--- src/rtl/spike_winner_readout_if.sv ---
// Bundle of spike inputs, window control and classification results
// shared between a spike source (master) and the winner readout (slave).
interface spike_winner_readout_if #(
  parameter int unsigned NUM_SPIKES = 10,
  parameter int unsigned CNT_W      = 8,
  parameter int unsigned WINDOW_W   = 10
);
  logic [NUM_SPIKES-1:0] spike_i;
  logic [WINDOW_W-1:0]   window_len_i;
  logic                  start_i;
  logic                  busy_o;
  logic                  valid_o;
  logic [3:0]            winner_o;
  logic [CNT_W-1:0]      winner_count_o;
  logic                  tie_o;
  logic                  none_o;

  modport master (
    output spike_i, window_len_i, start_i,
    input  busy_o, valid_o, winner_o, winner_count_o, tie_o, none_o
  );

  modport slave (
    input  spike_i, window_len_i, start_i,
    output busy_o, valid_o, winner_o, winner_count_o, tie_o, none_o
  );
endinterface

--- src/rtl/spike_winner_readout.sv ---
// Integrates output-layer spikes over a window, then scans the saturating
// counters one neuron per cycle to report the winning index.
module spike_winner_readout #(
  parameter int unsigned NUM_SPIKES = 10,
  parameter int unsigned CNT_W      = 8,
  parameter int unsigned WINDOW_W   = 10
) (
  input  logic                   clk_i,
  input  logic                   rst_i,
  spike_winner_readout_if.slave  bus
);

  localparam int unsigned IDX_W = 4;
  localparam logic [IDX_W-1:0] LAST_IDX = IDX_W'(NUM_SPIKES - 1);

  typedef enum logic [1:0] {
    IDLE,
    COUNT,
    COMPARE,
    DONE
  } state_e;

  state_e              state_q;
  logic [WINDOW_W-1:0] remain_q;
  logic [CNT_W-1:0]    cnt_q [NUM_SPIKES];
  logic [IDX_W-1:0]    scan_idx_q;
  logic [IDX_W-1:0]    max_idx_q;
  logic [CNT_W-1:0]    max_q;
  logic                tie_q;

  logic [CNT_W-1:0]    scan_cnt_d;
  logic [CNT_W-1:0]    max_d;
  logic [IDX_W-1:0]    max_idx_d;
  logic                tie_d;

  // One scan step: the first neuron seeds the maximum, later ones replace it
  // only when strictly greater so equal counts keep the lowest index.
  always_comb begin
    scan_cnt_d = '0;
    for (int unsigned i = 0; i < NUM_SPIKES; i++) begin
      if (IDX_W'(i) == scan_idx_q) begin
        scan_cnt_d = cnt_q[i];
      end
    end
    max_d     = max_q;
    max_idx_d = max_idx_q;
    tie_d     = tie_q;
    if (scan_idx_q == '0 || scan_cnt_d > max_q) begin
      max_d     = scan_cnt_d;
      max_idx_d = scan_idx_q;
      tie_d     = 1'b0;
    end else if (scan_cnt_d == max_q) begin
      tie_d = 1'b1;
    end
  end

  always_ff @(posedge clk_i) begin
    if (rst_i) begin
      state_q            <= IDLE;
      remain_q           <= '0;
      scan_idx_q         <= '0;
      max_idx_q          <= '0;
      max_q              <= '0;
      tie_q              <= 1'b0;
      for (int unsigned i = 0; i < NUM_SPIKES; i++) begin
        cnt_q[i] <= '0;
      end
      bus.busy_o         <= 1'b0;
      bus.valid_o        <= 1'b0;
      bus.winner_o       <= '0;
      bus.winner_count_o <= '0;
      bus.tie_o          <= 1'b0;
      bus.none_o         <= 1'b0;
    end else begin
      bus.valid_o <= 1'b0;
      case (state_q)
        IDLE: begin
          if (bus.start_i) begin
            remain_q   <= (bus.window_len_i == '0) ? WINDOW_W'(1) : bus.window_len_i;
            for (int unsigned i = 0; i < NUM_SPIKES; i++) begin
              cnt_q[i] <= '0;
            end
            scan_idx_q <= '0;
            max_idx_q  <= '0;
            max_q      <= '0;
            tie_q      <= 1'b0;
            bus.busy_o <= 1'b1;
            state_q    <= COUNT;
          end
        end
        COUNT: begin
          for (int unsigned i = 0; i < NUM_SPIKES; i++) begin
            if (bus.spike_i[i] && cnt_q[i] != '1) begin
              cnt_q[i] <= cnt_q[i] + CNT_W'(1);
            end
          end
          if (remain_q == WINDOW_W'(1)) begin
            state_q <= COMPARE;
          end else begin
            remain_q <= remain_q - WINDOW_W'(1);
          end
        end
        COMPARE: begin
          max_q      <= max_d;
          max_idx_q  <= max_idx_d;
          tie_q      <= tie_d;
          scan_idx_q <= scan_idx_q + IDX_W'(1);
          // Last neuron folded in: publish, with an all-zero window reported as none.
          if (scan_idx_q == LAST_IDX) begin
            bus.busy_o         <= 1'b0;
            bus.valid_o        <= 1'b1;
            bus.none_o         <= (max_d == '0);
            bus.winner_o       <= (max_d == '0) ? '0 : max_idx_d;
            bus.winner_count_o <= max_d;
            bus.tie_o          <= tie_d && (max_d != '0);
            state_q            <= DONE;
          end
        end
        DONE: begin
          state_q <= IDLE;
        end
        default: begin
          state_q <= IDLE;
        end
      endcase
    end
  end

endmodule

--- src/flat_wrapper.sv ---
// flat-port wrapper written by rule: the top's interface ports become plain ports
module spike_winner_readout_flat 
#(
  parameter int unsigned NUM_SPIKES = 10,
  parameter int unsigned CNT_W      = 8,
  parameter int unsigned WINDOW_W   = 10
)
  (clk_i, rst_i, bus_spike_i, bus_window_len_i, bus_start_i, bus_busy_o, bus_valid_o, bus_winner_o, bus_winner_count_o, bus_tie_o, bus_none_o);
  spike_winner_readout_if #(.NUM_SPIKES(NUM_SPIKES), .CNT_W(CNT_W), .WINDOW_W(WINDOW_W)) bus_i ();
  input  logic clk_i;
  input  logic rst_i;
  input wire logic [$bits(bus_i.spike_i)-1:0] bus_spike_i;
  input wire logic [$bits(bus_i.window_len_i)-1:0] bus_window_len_i;
  input wire logic [$bits(bus_i.start_i)-1:0] bus_start_i;
  output wire logic [$bits(bus_i.busy_o)-1:0] bus_busy_o;
  output wire logic [$bits(bus_i.valid_o)-1:0] bus_valid_o;
  output wire logic [$bits(bus_i.winner_o)-1:0] bus_winner_o;
  output wire logic [$bits(bus_i.winner_count_o)-1:0] bus_winner_count_o;
  output wire logic [$bits(bus_i.tie_o)-1:0] bus_tie_o;
  output wire logic [$bits(bus_i.none_o)-1:0] bus_none_o;
  assign bus_i.spike_i = bus_spike_i;
  assign bus_i.window_len_i = bus_window_len_i;
  assign bus_i.start_i = bus_start_i;
  assign bus_busy_o = bus_i.busy_o;
  assign bus_valid_o = bus_i.valid_o;
  assign bus_winner_o = bus_i.winner_o;
  assign bus_winner_count_o = bus_i.winner_count_o;
  assign bus_tie_o = bus_i.tie_o;
  assign bus_none_o = bus_i.none_o;
  spike_winner_readout #(.NUM_SPIKES(NUM_SPIKES), .CNT_W(CNT_W), .WINDOW_W(WINDOW_W)) u_core (.clk_i(clk_i), .rst_i(rst_i), .bus(bus_i));
endmodule
--- config.mk ---
export PLATFORM = ihp-sg13g2
export DESIGN_NAME = spike_winner_readout_flat
export DESIGN_NICKNAME = d
export VERILOG_FILES = /design/src/rtl/spike_winner_readout_if.sv /design/src/rtl/spike_winner_readout.sv /design/src/flat_wrapper.sv
export SDC_FILE = /design/constraint.sdc
export NUM_CORES = 1
export LEC_CHECK = 0
export ABC_AREA = 0
export BUFFER_PORTS_ARGS = -buffer_cell sg13g2_buf_2
export CORE_MARGIN = 20
export CORE_UTILIZATION = 58
export CTS_CLUSTER_DIAMETER = 200
export DETAILED_ROUTE_END_ITERATION = 16
export GPL_TIMING_DRIVEN = 1
export PLACE_DENSITY = 0.85
export SLEW_MARGIN = 30
export SYNTH_ARGS = -nofsm -noshare
export SYNTH_HDL_FRONTEND = slang
export SYNTH_SLANG_ARGS = --single-unit
--- constraint.sdc ---
create_clock -name clk_i -period 3.7 [get_ports clk_i]
set_input_delay 0.185 -clock clk_i [delete_from_list [all_inputs] [get_ports clk_i]]
set_output_delay 0.185 -clock clk_i [all_outputs]
set_load 0.01 [all_outputs]
==> metrics.txt <==
# resized after CTS=0; crit end category=flop; Tap Count=0; critical path type=flop to flop; Netlist cell types=38; status=complete, but fails checks; vias=approximately 6600; Die Ht=between 150 and 200 um; post-synthesis area per instance=between 15 and 20 um^2; Buffers on Ports=38; area grow syn2layout=18.4%; CTS Sinks=around 130; Yosys reg bits=around 130; worst reg2reg path depth=14; required time worst endpoint=slightly below 4 ns; register-to-register setup slack=around 0.99 ns; final hold violations=0; Worst-Skew Late Latency=between 0.3 and 0.4 ns; Final TNS setup=0 ns; worst flop-to-flop path startpoint=u_core.scan_idx_q[0]; Tightest Pin Transition=roughly 0.43 ns; fin crit share=0.733; Metal2 GRT Util=0.248; drt pass-1 iters=4; max_slew headroom=0.829; post-CTS setup repair buffer count=0; detailed placement HPWL=19700 um; Ys Warns=2; Std-Cell Rows=39; RSZ-0062 raised after global routing=false; final WL=roughly 26000 um; drt wl/cell=approximately 25 um; largest family of logic cells by synthesized area=simple AND/OR/NAND/NOR gates; Multi-input gate area=between 6000 and 7000 um^2; setup violators final=0; Final ANT Viol Nets=0; CTS max path bufs=3; Root Buffer=buf_8; xor and xnor fraction of the mapped netlist area=0.0701; Core Area=roughly 22000 um^2; H-tree level count=5; total power=4080 uW; RD Place Congestion=0.501; busiest metal layer after global routing=Metal2; Top Ports=39; hold depth=3; proportion of synthesized area in mux cells=0.0364; Hold Path End=u_core.remain_q[9]; vias in the first global route=between 6000 and 7000; Compound-Gate Fraction of Synth Area=0.114; CTS tree=done; DRC=0; Simple-Gate Fraction of Synth Area=0.262; Register Area=6120 um^2; sequential area share after synthesis=0.455; global-route wire length before repair=41200 um; final worst path period need=2.71 ns; vias per std cell=~6.2; failing checks=max-fanout violations; cts bufs inserted=slightly below 50; crit path max fanout=8; fraction of layout cells with a size suffix above 1=0.0948; Fill cells=slightly above 1000; initial antenna violation count=0; Initial Util=0.600; antenna cells=0; area of the mapped netlist=13500 um^2; initial DRC count=~490; GR Layer Usage Metal4=0.00401; Worst Setup SP=u_core.scan_idx_q[0]; Power per Cell Area=about 260 nW/um^2; max-fanout violation count=1; final hold slack=around 0.08 ns; Hold WC Path Type=primary input to flop; Final Slew Violations=0; Gate Count Post-Synth=between 800 and 900; Global Route Usage Sum=0.0964; r2r endpoint=u_core.bus.winner_count_o[0]; nature of the critical path startpoint=flop; hold path startpoint=bus_window_len_i[9]; largest net degree at the start of global routing=17; clk_skew=roughly 0.0066 ns; residual overflow from global routing=0; crit path DAT=2.95 ns; nets@finish=1087; die width=approximately 190 um; f_max=roughly 0.37 GHz; Finished Core Util=0.711; clk slew on worst S/H paths=0.02 ns; Max Cap Violations=0; Peak supply drop=between 1.5 and 2 mV; die area=between 30000 and 40000 um^2; Lkg Pwr=0.503 uW; Metal3 usage=0.145; hold-fix buffers at CTS=0
==> through the flow <==
step | instance area, um^2 | worst slack, ns | instances
after floorplan | 14400 | 1.85 | 982
after global placement | 14400 | 1.18 | 1013
after detailed placement | 14400 | 1.10 | 1013
after CTS | 15900 | 1.06 | 1065
after global routing | 15900 | 0.822 | 1065
final | 15900 | 0.989 | 1065
==> cell usage in the layout (no fill, tap or decap), types with 2 or more instances in the layout <==
cell type / n
dfrbpq_1: 125
tiehi: 125
nor2_1: 117
nand3_1: 74
nand2_1: 63
o21ai_1: 55
buf_1: 54
a21oi_1: 46
xor2_1: 38
buf_2: 38
buf_8: 33
xnor2_1: 27
mux2_1: 27
inv_1: 26
and2_1: 24
a22oi_1: 22
nand2b_1: 21
nor3_1: 18
nor2b_1: 16
and3_1: 16
buf_16: 16
a21o_1: 15
nand3b_1: 13
nand4_1: 10
a221oi_1: 10
or2_1: 9
nor4_1: 9
nor4_2: 3
a21oi_2: 3
nor2b_2: 2
inv_2: 2
or4_1: 2
nand2_2: 2
==> area by class of cell <==
cell class | instances | area share
tie | 125 | 0.0569
clock inverter | 3 | 0.00102
clock buffer | 49 | 0.0944
sequential | 125 | 0.384
timing repair buffer | 92 | 0.0462
multi-input combinational | 645 | 0.408
inverter | 26 | 0.00945
==> where the power goes <==
group	switching (uW)	internal, uW
logic	232	124
registers	32.4	1900
clock network	512	1280
total	776	3300
==> critical path, cell delays in order (launching register included) <==
cell	delay, ns
dfrbpq_1	0.24
buf_1	0.22
buf_1	0.23
mux2_1	0.21
a22oi_1	0.09
nor2_1	0.05
or4_1	0.28
xnor2_1	0.15
nor4_2	0.25
o21ai_1	0.11
nand2_1	0.13
buf_1	0.18
buf_1	0.18
mux2_1	0.19
o21ai_1	0.08
==> how the worst max path moves through the flow <==
| stage | to | slack, ns | depth (start not counted) |
|---|---|---|---|
| CTS | u_core.bus.winner_count_o[0] | 1.06 | 14 |
| floorplan | u_core.max_q[2] | 1.85 | 15 |
| global route | u_core.bus.winner_count_o[0] | 0.82 | 14 |
| finish | u_core.bus.winner_count_o[0] | 0.99 | 14 |
| detailed placement | u_core.bus.winner_count_o[0] | 1.10 | 14 |
| global placement | u_core.bus.winner_count_o[0] | 1.18 | 14 |
==> cells in the mapped netlist, drive strengths merged <==
cell type,count,area share
mux2,27,0.036
buf,61,0.050
xor2,38,0.041
a22oi,22,0.018
and3,16,0.015
inv,26,0.011
o21ai,55,0.037
nand3,74,0.050
nand2b,21,0.014
nand2,65,0.036
a21o,15,0.014
nand3b,13,0.012
nor2,118,0.064
nor2b,18,0.013
tiehi,1,0.00054
nor4,12,0.012
and4,1,0.0011
or4,2,0.0022
nand4,10,0.0081
or3,1,0.00094
and2,24,0.016
dfrbpq,125,0.46
or2,9,0.0061
a21oi,49,0.034
a221oi,10,0.011
nor3,18,0.012
xnor2,27,0.029
==> logic make-up after synthesis <==
logic type	after synthesis
xor gates and xnor gates	65
muxes	27
AOI/OAI and AO/OA	151
and+or+nand+nor	402
other	1
buffers and inverters	87
DFF	125
==> flip-flops by register name (all words and copies together), names as in the netlist <==
| signal | cells |
|---|---|
| u_core.max_q | 8 |
| u_core.state_q | 2 |
| u_core.remain_q | 10 |
| u_core.bus.tie_o | 1 |
| u_core.bus.valid_o | 1 |
| u_core.bus.none_o | 1 |
| u_core.cnt_q | 80 |
| u_core.bus.winner_count_o | 8 |
| u_core.max_idx_q | 4 |
| u_core.scan_idx_q | 4 |
| u_core.bus.winner_o | 4 |
| u_core.tie_q | 1 |
| u_core.bus.busy_o | 1 |
==> per-layer routing <==
layer,vias to the layer above,routed length [um]
Metal1,3329,-
Metal2,2964,13500
Metal3,252,11100
Metal4,6,1660
Metal5,-,20
Power figures use the tool's default switching activity.
